<file path="src/rtl/alu_pipelined_if.sv">
// Handshake and data bundle for alu_pipelined: operation request channel and
// result channel with status flags.
interface alu_pipelined_if #(
    parameter int DATA_WIDTH = 8
);
    logic                      in_valid;
    logic                      in_ready;
    logic [DATA_WIDTH-1:0]     A;
    logic [DATA_WIDTH-1:0]     B;
    logic [3:0]                ALU_function;
    logic                      ALU_result_valid;
    logic                      ALU_result_ready;
    logic [2*DATA_WIDTH-1:0]   ALU_result;
    logic                      carry;
    logic                      zero;
    logic                      error;
    logic                      busy;

    modport master (
        output in_valid, A, B, ALU_function, ALU_result_ready,
        input  in_ready, ALU_result_valid, ALU_result, carry, zero, error, busy
    );

    modport slave (
        input  in_valid, A, B, ALU_function, ALU_result_ready,
        output in_ready, ALU_result_valid, ALU_result, carry, zero, error, busy
    );
endinterface

</file>
<file path="src/rtl/alu_pipelined.sv">
// Handshaked ALU: single-cycle arithmetic/logic ops plus a restoring divider
// that produces one quotient bit per clock. One operation in flight at a time.
//
// state | meaning
// IDLE  | output register empty, ready for a new operation
// BUSY  | divider iterating, inputs not accepted
// HOLD  | result and flags valid, waiting for the consumer
module alu_pipelined #(
    parameter int DATA_WIDTH = 8
) (
    input  logic           clk,
    input  logic           reset,
    alu_pipelined_if.slave bus
);
    localparam int W  = DATA_WIDTH;
    localparam int CW = $clog2(W + 1);
    localparam logic [W-1:0] W_LIM = W'(W);

    localparam logic [3:0] OP_ADD  = 4'h0;
    localparam logic [3:0] OP_SUB  = 4'h1;
    localparam logic [3:0] OP_MUL  = 4'h2;
    localparam logic [3:0] OP_DIV  = 4'h3;
    localparam logic [3:0] OP_AND  = 4'h4;
    localparam logic [3:0] OP_OR   = 4'h5;
    localparam logic [3:0] OP_NAND = 4'h6;
    localparam logic [3:0] OP_NOR  = 4'h7;
    localparam logic [3:0] OP_XOR  = 4'h8;
    localparam logic [3:0] OP_XNOR = 4'h9;
    localparam logic [3:0] OP_EQ   = 4'hA;
    localparam logic [3:0] OP_GT   = 4'hB;
    localparam logic [3:0] OP_LT   = 4'hC;
    localparam logic [3:0] OP_SHL  = 4'hD;
    localparam logic [3:0] OP_SHR  = 4'hE;

    typedef enum logic [1:0] {IDLE, BUSY, HOLD} state_t;

    state_t          state;
    logic [2*W-1:0]  result_q;
    logic            carry_q;
    logic            zero_q;
    logic            error_q;
    logic            valid_q;
    logic            busy_q;

    logic [W-1:0]    div_rem;
    logic [W-1:0]    div_quot;
    logic [W-1:0]    div_den;
    logic [CW-1:0]   div_cnt;

    logic            in_ready;
    logic            accept;

    logic [2*W-1:0]  a_ext;
    logic [2*W-1:0]  b_ext;
    logic [2*W-1:0]  sum;
    logic [2*W-1:0]  diff;
    logic [2*W-1:0]  prod;
    logic [W-1:0]    shl;
    logic [W-1:0]    shr;
    logic [2*W-1:0]  op_res;
    logic            op_carry;
    logic            op_error;
    logic            div_iter;

    logic [W:0]      rem_shift;
    logic            rem_ge;
    logic [W-1:0]    rem_next;
    logic [W-1:0]    quot_next;

    // in_ready depends combinationally on ALU_result_ready so a drain and a
    // new accept can share one edge.
    assign in_ready = (state == IDLE) || ((state == HOLD) && bus.ALU_result_ready);
    assign accept   = bus.in_valid && in_ready;

    assign bus.in_ready         = in_ready;
    assign bus.ALU_result_valid = valid_q;
    assign bus.ALU_result       = result_q;
    assign bus.carry            = carry_q;
    assign bus.zero             = zero_q;
    assign bus.error            = error_q;
    assign bus.busy             = busy_q;

    always_comb begin
        a_ext    = {{W{1'b0}}, bus.A};
        b_ext    = {{W{1'b0}}, bus.B};
        sum      = a_ext + b_ext;
        diff     = a_ext - b_ext;
        prod     = a_ext * b_ext;
        shl      = (bus.B >= W_LIM) ? '0 : (bus.A << bus.B);
        shr      = (bus.B >= W_LIM) ? '0 : (bus.A >> bus.B);
        op_res   = '0;
        op_carry = 1'b0;
        op_error = 1'b0;
        div_iter = (bus.ALU_function == OP_DIV) && (bus.B != '0);
        case (bus.ALU_function)
            OP_ADD: begin
                op_res   = sum;
                op_carry = sum[W];
            end
            OP_SUB: begin
                op_res   = diff;
                op_carry = (bus.A < bus.B);
            end
            OP_MUL:  op_res = prod;
            // Only reached for a zero divisor; non-zero divisors iterate.
            OP_DIV: begin
                op_res   = {bus.A, {W{1'b1}}};
                op_error = 1'b1;
            end
            OP_AND:  op_res = {{W{1'b0}}, bus.A & bus.B};
            OP_OR:   op_res = {{W{1'b0}}, bus.A | bus.B};
            OP_NAND: op_res = {{W{1'b0}}, ~(bus.A & bus.B)};
            OP_NOR:  op_res = {{W{1'b0}}, ~(bus.A | bus.B)};
            OP_XOR:  op_res = {{W{1'b0}}, bus.A ^ bus.B};
            OP_XNOR: op_res = {{W{1'b0}}, ~(bus.A ^ bus.B)};
            OP_EQ:   op_res = {{(2*W-1){1'b0}}, bus.A == bus.B};
            OP_GT:   op_res = {{(2*W-1){1'b0}}, bus.A > bus.B};
            OP_LT:   op_res = {{(2*W-1){1'b0}}, bus.A < bus.B};
            OP_SHL:  op_res = {{W{1'b0}}, shl};
            OP_SHR:  op_res = {{W{1'b0}}, shr};
            default: op_error = 1'b1;
        endcase
    end

    // Restoring step: dividend bits leave the top of div_quot as quotient
    // bits enter at the bottom.
    always_comb begin
        rem_shift = {div_rem, div_quot[W-1]};
        rem_ge    = (rem_shift >= {1'b0, div_den});
        rem_next  = rem_ge ? (rem_shift[W-1:0] - div_den) : rem_shift[W-1:0];
        quot_next = {div_quot[W-2:0], rem_ge};
    end

    always_ff @(posedge clk or posedge reset) begin
        if (reset) begin
            state    <= IDLE;
            result_q <= '0;
            carry_q  <= 1'b0;
            zero_q   <= 1'b0;
            error_q  <= 1'b0;
            valid_q  <= 1'b0;
            busy_q   <= 1'b0;
            div_rem  <= '0;
            div_quot <= '0;
            div_den  <= '0;
            div_cnt  <= '0;
        end else begin
            case (state)
                IDLE, HOLD: begin
                    if (accept) begin
                        if (div_iter) begin
                            state    <= BUSY;
                            valid_q  <= 1'b0;
                            busy_q   <= 1'b1;
                            div_rem  <= '0;
                            div_quot <= bus.A;
                            div_den  <= bus.B;
                            div_cnt  <= CW'(W);
                        end else begin
                            state    <= HOLD;
                            valid_q  <= 1'b1;
                            result_q <= op_res;
                            carry_q  <= op_carry;
                            zero_q   <= (op_res == '0);
                            error_q  <= op_error;
                        end
                    end else if ((state == HOLD) && bus.ALU_result_ready) begin
                        state   <= IDLE;
                        valid_q <= 1'b0;
                    end
                end
                BUSY: begin
                    div_rem  <= rem_next;
                    div_quot <= quot_next;
                    div_cnt  <= div_cnt - 1'b1;
                    if (div_cnt == CW'(1)) begin
                        state    <= HOLD;
                        valid_q  <= 1'b1;
                        busy_q   <= 1'b0;
                        result_q <= {rem_next, quot_next};
                        carry_q  <= 1'b0;
                        zero_q   <= ({rem_next, quot_next} == '0);
                        error_q  <= 1'b0;
                    end
                end
                default: state <= IDLE;
            endcase
        end
    end
endmodule
</file>
<file path="src/flat_wrapper.sv">
// flat-port wrapper written by rule: the top's interface ports become plain ports
module alu_pipelined_flat 
#(
    parameter int DATA_WIDTH = 8
)
  (clk, reset, bus_in_valid, bus_A, bus_B, bus_ALU_function, bus_ALU_result_ready, bus_in_ready, bus_ALU_result_valid, bus_ALU_result, bus_carry, bus_zero, bus_error, bus_busy);
  alu_pipelined_if #(.DATA_WIDTH(DATA_WIDTH)) bus_i ();
  input  logic clk;
  input  logic reset;
  input wire logic [$bits(bus_i.in_valid)-1:0] bus_in_valid;
  input wire logic [$bits(bus_i.A)-1:0] bus_A;
  input wire logic [$bits(bus_i.B)-1:0] bus_B;
  input wire logic [$bits(bus_i.ALU_function)-1:0] bus_ALU_function;
  input wire logic [$bits(bus_i.ALU_result_ready)-1:0] bus_ALU_result_ready;
  output wire logic [$bits(bus_i.in_ready)-1:0] bus_in_ready;
  output wire logic [$bits(bus_i.ALU_result_valid)-1:0] bus_ALU_result_valid;
  output wire logic [$bits(bus_i.ALU_result)-1:0] bus_ALU_result;
  output wire logic [$bits(bus_i.carry)-1:0] bus_carry;
  output wire logic [$bits(bus_i.zero)-1:0] bus_zero;
  output wire logic [$bits(bus_i.error)-1:0] bus_error;
  output wire logic [$bits(bus_i.busy)-1:0] bus_busy;
  assign bus_i.in_valid = bus_in_valid;
  assign bus_i.A = bus_A;
  assign bus_i.B = bus_B;
  assign bus_i.ALU_function = bus_ALU_function;
  assign bus_i.ALU_result_ready = bus_ALU_result_ready;
  assign bus_in_ready = bus_i.in_ready;
  assign bus_ALU_result_valid = bus_i.ALU_result_valid;
  assign bus_ALU_result = bus_i.ALU_result;
  assign bus_carry = bus_i.carry;
  assign bus_zero = bus_i.zero;
  assign bus_error = bus_i.error;
  assign bus_busy = bus_i.busy;
  alu_pipelined #(.DATA_WIDTH(DATA_WIDTH)) u_core (.clk(clk), .reset(reset), .bus(bus_i));
endmodule
</file>
<file path="config.mk">
export PLATFORM = ihp-sg13g2
export DESIGN_NAME = alu_pipelined_flat
export DESIGN_NICKNAME = d
export VERILOG_FILES = /design/src/rtl/alu_pipelined_if.sv /design/src/rtl/alu_pipelined.sv /design/src/flat_wrapper.sv
export SDC_FILE = /design/constraint.sdc
export NUM_CORES = 1
export LEC_CHECK = 0
export BUFFER_PORTS_ARGS = -buffer_cell sg13g2_buf_2
export CAP_MARGIN = 20
export CORE_MARGIN = 25
export CORE_UTILIZATION = 35
export CTS_BUF_LIST = sg13g2_buf_2
export CTS_CLUSTER_SIZE = 4
export DETAILED_ROUTE_END_ITERATION = 10
export PLACE_DENSITY = 0.56
export SLEW_MARGIN = 10
export SYNTH_ARGS = -nofsm -noshare
export SYNTH_HDL_FRONTEND = slang
export SYNTH_SLANG_ARGS = --single-unit
</file>
<file path="constraint.sdc">
create_clock -name clk -period 4 [get_ports clk]
set_input_delay 0.8 -clock clk [delete_from_list [all_inputs] [get_ports clk]]
set_output_delay 0.8 -clock clk [all_outputs]
set_load 0.02 [all_outputs]
</file>
## Word-level counts from Yosys, hierarchy flattened

Cells that the tools add are included.

| storage, ports and cells | value |
|---|---|
| bits in writable memories | 0 |
| memory bits (read-only) | 0 |
| output and inout port bits | 22 |
| bits in registers | 51 |
| input bits | 24 |
| memories kept | 0 |
| word-level logic and storage cells | 112 |
| latch bits | 0 |

| operators by class | value |
|---|---|
| eq/ne operators | 23 |
| reduce and logical (&&, ||, !) cells | 18 |
| multiply operators | 1 |
| shift operators | 2 |
| divide/modulo/power cells | 0 |
| $add $sub $neg | 4 |
| multiplexer cells | 43 |
| bitwise operators | 6 |
| magnitude comparators | 4 |

Operators by type and width:

| operator | number |
|---|---|
| $pmux 16 s15 | 1 |
| $mux 8 | 7 |
| $mux 16 | 3 |
| $logic_not 16->1 | 2 |
| $pmux 16 s2 | 1 |
| $pmux 8 s2 | 2 |
| $eq 4x4->1 const B | 7 |
| $not 8->8 | 3 |
| $eq 4x3->1 const B | 4 |
| $mul 8x8->16 | 1 |
| $mux 1 | 15 |
| $reduce_or 14->1 | 1 |
| $pmux 1 s2 | 6 |
| $add 8x8->9 | 1 |
| $ge 9x8->1 | 1 |
| $reduce_and 3->1 | 3 |
| $sub 8x8->9 | 1 |
| $and 8x8->8 | 1 |
| $eq 4x1->1 const B | 2 |
| $eq 4x2->1 const B | 2 |
| $eq 8x8->1 | 1 |
| $ge 8x4->1 const B | 1 |
| $gt 8x8->1 | 1 |
| $lt 8x8->1 | 1 |
| 24 further kinds | 33 |

## Logic depth before layout (Yosys ltp)

Gate-level depths: netlist of run 1.

| logic depth | value |
|---|---|
| word-level depth | 7 |
| mapped depth | 23 |
| gate-level depth less buffers | 18 |

## Worst setup path before layout of run 1

OpenSTA, ideal clock, no wires.

| path | value |
|---|---|
| path type | input-to-reg |
| start | input bus_A[2] |
| end | register u_core.result_q[14], in the netlist u_core.bus.ALU_result[14] |
| stages on the path | 21 |
| setup time | 0.119 ns |
| arrival time | 3.197 ns |
| data required time | 3.881 ns |
| setup slack | 0.684 ns |
| path buffers | 3 |
| cell sequence | buf_16 > buf_8 > nand2_1 > xor2_1 > xor2_1 > xnor2_1 > xnor2_1 > mux2_1 > and3_1 > nor3_2 > a21oi_2 > o21ai_1 > nand4_1 > a21o_1 > buf_4 > and2_1 > or4_1 > xor2_1 > a21oi_1 > nor3_1 > a21o_1 |

| on the way | value |
|---|---|
| longest elaborated chain between the ends | 5 |
| elaborated cells on any way between the ends | 6 |
| those cells by class | 1 x add/sub; 1 x mul; 4 x mux |

Ends and longest elaborated chain:

| what | RTL line | RTL |
|---|---|---|
| from (decl) | flat_wrapper.sv:11 | `input wire logic [$bits(bus_i.A)-1:0] bus_A;` |
| $mul 8x8->16 or $sub 8x8->9 (tied branches) | alu_pipelined.sv:88, alu_pipelined.sv:87 |  |
| $pmux 16 s15 * | alu_pipelined.sv:95 | `case (bus.ALU_function)` |
| $mux 16 * | alu_pipelined.sv:151 | `if (div_iter) begin` |
| $mux 16 * | alu_pipelined.sv:150 | `if (accept) begin` |
| $pmux 16 s2 * | alu_pipelined.sv:148 | `case (state)` |
| to (signal assigned) | alu_pipelined.sv:162 | `result_q <= op_res;` |
| to (signal assigned) | alu_pipelined.sv:180 | `result_q <= {rem_next, quot_next};` |
| to (decl) | alu_pipelined.sv:38 | `logic [2*W-1:0] result_q;` |

Every way passes the cells marked *; elsewhere a longest branch is shown, timed or not. The select of a mux whose other input is x is not followed.
A chain may end at the register's enable or synchronous reset.

## Final worst setup path of run 1

| path | value |
|---|---|
| start | input bus_A[3] |
| end | register u_core.result_q[15], in the netlist u_core.bus.ALU_result[15] |

Same word-level chain as after synthesis.

==> results.tsv, run 1 <==
stage	metric	value	unit
run_status	status	finished clean	
routing	drt_pass1_iterations	4	
synthesis	synthMuxAreaShare	4.347	%
global_route	grt_remaining_overflow	0	
cts	cts-buffers-inserted	9	
worst_setup_path	required	4.15	ns
worst_setup_path	cp_max_fo	8	
routing	drtAntennaViolNets	0	
cts	clock_tree.buffer_depth	2	
worst_setup_path	crit_type	in -> reg	
placement	place.port_buffers	45	
cts	path_clk_slew	0.08	ns
sta	setup_violations	0	
die	die_h	246.6	um
die	die_w	246.6	um
power	p_leak	1518	nW
routing	drt_wl_total	33640	um
routing	drc_errors	0	
global_route	grt_max_degree	9	
sta	tns	0	ns
worst_setup_path	critPathArrivalTime	3.74	ns
sta	slew_violations	0	
layout	final_cells	1244	
cts	cts_resized	0	
cts	h-tree-depth	3	
global_route	antenna_found_initial	0	
die	initial_utilization	35.83	%
worst_setup_path	crit_family	simple AND/OR/NAND/NOR gates	
worst_setup_path	critPathLaunchType	primary input	
sta	grt_setup_unrepaired	no	
cts	root_buffer	buf_2	
routing	wl_per_cell	27.04	um
synthesis	synth_fp_nets	1184	
power	totalPowerFinal	0.002299	W
placement	dp_slack	0.1681	ns
sta	fin_skew	0.005435	ns
synthesis	synth_xor_area_share	12.45	%
synthesis	synth_comb_area_leader	simple AND/OR/NAND/NOR gates	
cts	holdBufCountCts	0	
sta	fmax	0.2791	GHz
sta	hold_viol	0	
worst_setup_path	worst-path-buf-inv	2	
synthesis	yosys_warnings	1	
synthesis	netlist_area	13530	um2
worst_setup_path	critPathCaptureType	register	
synthesis	synth.largest_area_cell	dfrbpq_1	
cts	cts_tree	built	
layout	antenna_cells	0	
cts	clock_latency	0.26	ns
synthesis	avgSynthCellArea	11.66	um2
cts	cts_sinks	51	
hold_path	min_path_type	reg -> reg	
cts	cts_setup_buffers	0	
layout	layout-drive-gt1-share	5.788	%
power	vdd_drop_max	3.337	mV
synthesis	netlist_instances	1160	
sta	slew_headroom	81.96	%
power	powerDensity	164.6	nW/um2
global_route	grt_use_total	7.148	%
synthesis	yosysSeqAreaShare	18.47	%
synthesis	synth.top_cell.area_share	18.47	%
worst_setup_path	cp_slowest_cell	xnor2_1	
sta	post-route-min-period	3.583	ns
synthesis	ys_types	36	
die	core_area	37750	um2
die	rows	51	
synthesis	ys_top_cells_by_area	dfrbpq_1, nand2_1, o21ai_1	
sta	worstMarginPinSlew	0.4522	ns
worst_setup_path	crit_path_cell_trace	buf_2, buf_1, nand2_1, xnor2_1, mux2_1, xnor2_1, xnor2_1, nor2_2, nor3_2, nor3_2, a21oi_2, o21ai_1, nand4_1, a21o_1, and2_1, or4_1, o21ai_1, a221oi_1, nor3_1, nand2b_1	
synthesis	synth-simple-area-share	32.91	%
routing	drt_iter0_markers	522	
sta	setup_slack	0.4175	ns
die	dieArea	60800	um2
flow_run	max_cap_violations	0	
placement	hpwlAfterDp	27890	um
routing	vias	8264	
die	tap_cells	0	
worst_setup_path	slowest_delay	0.26	ns
die	io_pins	46	
placement	gp_congestion	0.5093	
global_route	first_global_vias	8008	
worst_setup_path	crit_top_cell	xnor2_1	
routing	routed_via_density	6.643	
layout	syn_to_final_growth	3.273	%
placement	placed_cells	1230	
sta	period_share	89.56	%
global_route	grt_pass1_wl	52720	um
sta	drv_fanout	0	
synthesis	synth-seq-cells	51	
synthesis	synth_compound_area_share	23.13	%
layout	fin_nets	1265	
==> cell usage in the layout (no fill, tap or decap), types with 15 or more instances in the layout <==
cell / instances
nand3_1: 36
xnor2_1: 75
mux2_1: 24
or2_1: 20
a22oi_1: 36
nand2_1: 180
nand4_1: 21
nor2_1: 103
o21ai_1: 131
buf_2: 62
nor4_1: 15
inv_1: 42
nor2b_1: 23
xor2_1: 41
buf_1: 114
nor3_1: 39
and2_1: 33
dfrbpq_1: 51
a21oi_1: 80
a221oi_1: 25
nand2b_1: 21
a21o_1: 34
==> worst min-delay path: stages, from the launching register on <==
cell and delay [ns]:
dfrbpq_1 0.20, nand2_1 0.04, o21ai_1 0.04
==> power breakdown <==
part	total (W)	internal (W)	switching, W
Sequential	0.000977	0.000894	0.0000831
Combinational	0.00116	0.000464	0.000694
Clock	0.000163	0.0000487	0.000113
==> flip-flops by register name, indices dropped and copies added, names as in the netlist <==
register                     cells
u_core.div_quot                  8
u_core.div_rem                   8
u_core.div_den                   8
u_core.bus.ALU_result_valid      1
u_core.bus.ALU_result           16
u_core.bus.error                 1
u_core.bus.carry                 1
u_core.div_cnt                   4
u_core.state                     2
u_core.bus.busy                  1
u_core.bus.zero                  1
==> area by class of cell <==
cell class / count / area (um2)
clock buffer: 9 / 81.65
sequential: 51 / 2498
multi-input combinational: 975 / 9852
inverter: 37 / 201.4
timing repair buffer: 167 / 1308
fill: 2591 / 23790
clock inverter: 5 / 27.22
==> metrics by stage <==
| step | instance area (um2) | utilization [%] | hold WS, ns |
|---|---|---|---|
| 6_report | 13970 | 37.00 | 0.2959 |
| 5_1_grt | 13970 | 37.00 | 0.3216 |
| 4_1_cts | 13970 | 37.00 | 0.2976 |
| 3_5_place_dp | 13860 | 36.71 | 0.2762 |
| 3_3_place_gp | 13860 | 36.71 | 0.2748 |
| 2_1_floorplan | 13530 | - | 0.2667 |
==> kinds of logic after synthesis <==
group / after synthesis
muxes: 28
AOI/OAI and AO/OA: 308
xor gates and xnor gates: 116
and+or+nand+nor: 523
DFF: 51
buffers and inverters: 134
==> Yosys cell counts <==
cell	number
nor2b_1	23
and2_1	33
nor2_2	1
nand4_1	21
or3_1	5
nor4_2	2
nand3_1	36
nand2b_1	21
mux2_1	24
nor3_2	4
a22oi_1	36
buf_2	11
buf_1	67
mux4_1	4
nor3_1	39
and3_1	6
xor2_1	41
and4_1	1
nand2_1	180
buf_16	1
buf_8	9
nand3b_1	8
or2_1	20
a21o_1	34
o21ai_1	131
nor2_1	103
a21oi_2	2
inv_1	37
dfrbpq_1	51
or4_1	4
xnor2_1	75
buf_4	9
a221oi_1	25
nor4_1	15
a21oi_1	80
nand2_2	1
==> per-layer routing <==
layer	GRT usage, %	up-vias	wire length (um)	part of all wire [%]
Metal1	-	4200	-	-
Metal2	18.04	3863	17570	52
Metal3	11.20	201	14860	44
Metal4	0.06352	0	1217	3.6
Metal5	0	-	0	0
==> final timing paths <==
path	start	end	slack [ns]	cells past startpoint
max	bus_A[3]	u_core.bus.ALU_result[15]	0.42	20
min	u_core.bus.ALU_result[11]	u_core.bus.ALU_result[11]	0.30	2
max reg2reg	u_core.div_den[0]	u_core.bus.zero	1.38	18
min reg2reg	u_core.bus.ALU_result[11]	u_core.bus.ALU_result[11]	0.30	2
max in group asynchronous	reset	u_core.bus.ALU_result[0]	2.39	5
min in group asynchronous	reset	u_core.bus.ALU_result[3]	0.80	2
No activity file was read; power rests on OpenSTA's default activity.
==> run 2, diff against run 1 <==
--- a/config.mk
+++ b/config.mk
@@ -9,2 +9,3 @@
 export CAP_MARGIN = 20
+export CORE_ASPECT_RATIO = 2
 export CORE_MARGIN = 25
==> constraint.sdc (replaced) <==
create_clock -name clk -period 4 [get_ports clk]
set_input_delay 0.6 -clock clk [delete_from_list [all_inputs] [get_ports clk]]
set_output_delay 0.6 -clock clk [all_outputs]
set_load 0.02 [all_outputs]
==> results.tsv, run 2 (same netlist as run 1, synthesis figures left out) <==
stage	metric	value	unit	change
sta	setup_violations	0		unchanged
routing	drt_iter0_markers	882		was 522
layout	layout_common_cells	nand2_1, o21ai_1, buf_1		unchanged
cts	clock_tree.buffer_depth	2		unchanged
routing	wl_metal3	12470	um	was 14860 um
sta	grt_setup_unrepaired	no		unchanged
worst_setup_path	crit_type	in -> reg		unchanged
routing	drt_pass1_iterations	5		was 4
sta	tns	0	ns	unchanged
routing	drt-metal2-wl	20670	um	was 17570 um
routing	routed_via_density	6.952		was 6.643
routing	wl_metal4	3299	um	was 1217 um
die	io_pins	46		unchanged
global_route	antenna_found_initial	0		unchanged
layout	antenna_cells	0		unchanged
die	rows	73		was 51
global_route	grt_remaining_overflow	0		unchanged
worst_setup_path	required	4.15	ns	about the same
routing	vias	8621		was 8264
worst_setup_path	critPathArrivalTime	3.67	ns	was 3.74 ns
cts	path_clk_slew	0.07	ns	was 0.08 ns
cts	cts_resized	0		unchanged
sta	period_share	88.00	%	was 89.56%
worst_setup_path	cp_max_fo	8		unchanged
layout	layout-drive-gt1-share	5.484	%	was 5.788%
sta	slew_violations	0		unchanged
cts	cts-buffers-inserted	9		unchanged
die	tap_cells	0		unchanged
layout	final_core_util	36.52	%	was 37.00%
layout	largest_reg_flops	16		unchanged
layout	final_common_cell	nand2_1		unchanged
cts	h-tree-depth	3		unchanged
routing	drc_errors	0		unchanged
layout	fin_nets	1261		was 1265
placement	gp_congestion	0.5067		was 0.5093
power	vdd_drop_max	2.309	mV	was 3.337 mV
sta	hold_viol	0		unchanged
worst_setup_path	critPathCaptureType	register		unchanged
flow_run	max_cap_violations	0		unchanged
global_route	grt_max_degree	9		unchanged
sta	fin_skew	0.02224	ns	was 0.005435 ns
global_route	grt_use_total	7.874	%	was 7.148%
cts	holdBufCountCts	0		unchanged
routing	routed.top_layer	Metal5		was Metal4
power	powerDensity	167.0	nW/um2	was 164.6 nW/um2
sta	fmax	0.2841	GHz	was 0.2791 GHz
sta	post-route-min-period	3.520	ns	was 3.583 ns
die	core_area	38150	um2	was 37750 um2
placement	place.port_buffers	45		unchanged
routing	drtAntennaViolNets	0		unchanged
routing	drt_wl_total	36460	um	was 33640 um
cts	cts_sinks	51		unchanged
worst_setup_path	critPathLaunchType	primary input		unchanged
sta	worstMarginPinSlew	0.5466	ns	was 0.4522 ns
global_route	grt_pass1_wl	55880	um	was 52720 um
global_route	first_global_vias	7883		was 8008
die	die_h	328.0	um	was 246.6 um
sta	slew_headroom	78.20	%	was 81.96%
cts	clock_latency	0.28	ns	was 0.26 ns
die	die_w	189.0	um	was 246.6 um
layout	syn_to_final_growth	3.005	%	was 3.273%
cts	cts_setup_buffers	0		unchanged
die	initial_utilization	35.46	%	was 35.83%
sta	drv_fanout	0		unchanged
routing	wl_per_cell	29.40	um	was 27.04 um
cts	cts_tree	built		unchanged
cts	root_buffer	buf_2		unchanged
die	dieArea	62000	um2	was 60800 um2
hold_path	min_path_type	reg -> reg		unchanged
placement	hpwlAfterDp	31010	um	was 27890 um
run_status	status	finished clean		unchanged
power	p_leak	1529	nW	was 1518 nW
[run 2: cell count changes in the layout (fill, tap and decap cells not counted)]
cell / delta
buf_2: -4
[run 2: area by class of cell]
class                      instances  area, um2
sequential                        51       2498
fill                            2689      24210
multi-input combinational        975       9852
timing repair buffer             163       1272
inverter                          37      201.4
clock buffer                       9      81.65
clock inverter                     5      27.22
[run 2: stage by stage]
stage / hold slack [ns] / setup WS [ns] / instance area, um2 / cells / power, W
after global routing: 0.3143 / 0.2987 / 13930 / 1240 / 0.002490
final: 0.2931 / 0.4802 / 13930 / 1240 / 0.002327
after floorplan: 0.2667 / 0.8844 / 13530 / 1160 / 0.001857
after detailed placement: 0.2768 / 0.2504 / 13820 / 1226 / 0.002178
after global placement: 0.2761 / 0.2906 / 13820 / 1226 / 0.002170
after CTS: 0.2989 / 0.5283 / 13930 / 1240 / 0.002329
[run 2: power by group]
group,switching [W],internal [W],total [W]
registers,0.0000836,0.000895,0.000978
clock network,0.000109,0.0000486,0.000159
logic,0.000727,0.000463,0.00119
total,0.000919,0.00141,0.00233
[run 2: worst max-delay path: stages]
cell and delay, ns:
buf_2 0.10, buf_2 0.15, buf_1 0.19, nand2_1 0.11, o21ai_1 0.30, xnor2_1 0.22
xnor2_1 0.22, mux2_1 0.24, and3_1 0.11, nor3_2 0.12, a21oi_2 0.05, o21ai_1 0.09
nand4_1 0.18, a21o_1 0.21, and2_1 0.11, or4_1 0.25, xor2_1 0.10, a21oi_1 0.10
nor3_1 0.13, a21o_1 0.09
[run 2: final timing paths]
check	from	to	slack (ns)	cells past startpoint
max	bus_A[0]	u_core.bus.ALU_result[14]	0.48	20
min	u_core.bus.ALU_result[3]	u_core.bus.ALU_result[3]	0.29	2
max in group asynchronous	reset	u_core.div_den[1]	2.56	5
min reg2reg	u_core.bus.ALU_result[3]	u_core.bus.ALU_result[3]	0.29	2
max reg2reg	u_core.div_den[0]	u_core.bus.zero	1.20	18
min in group asynchronous	reset	u_core.bus.ALU_result[4]	0.65	2
[run 2: per-layer routing]
metal   vias up  GRT usage (%)
Metal1     4201              -
Metal2     4025          23.88
Metal3      393          9.071
Metal4        2         0.3294
Metal5        -              0
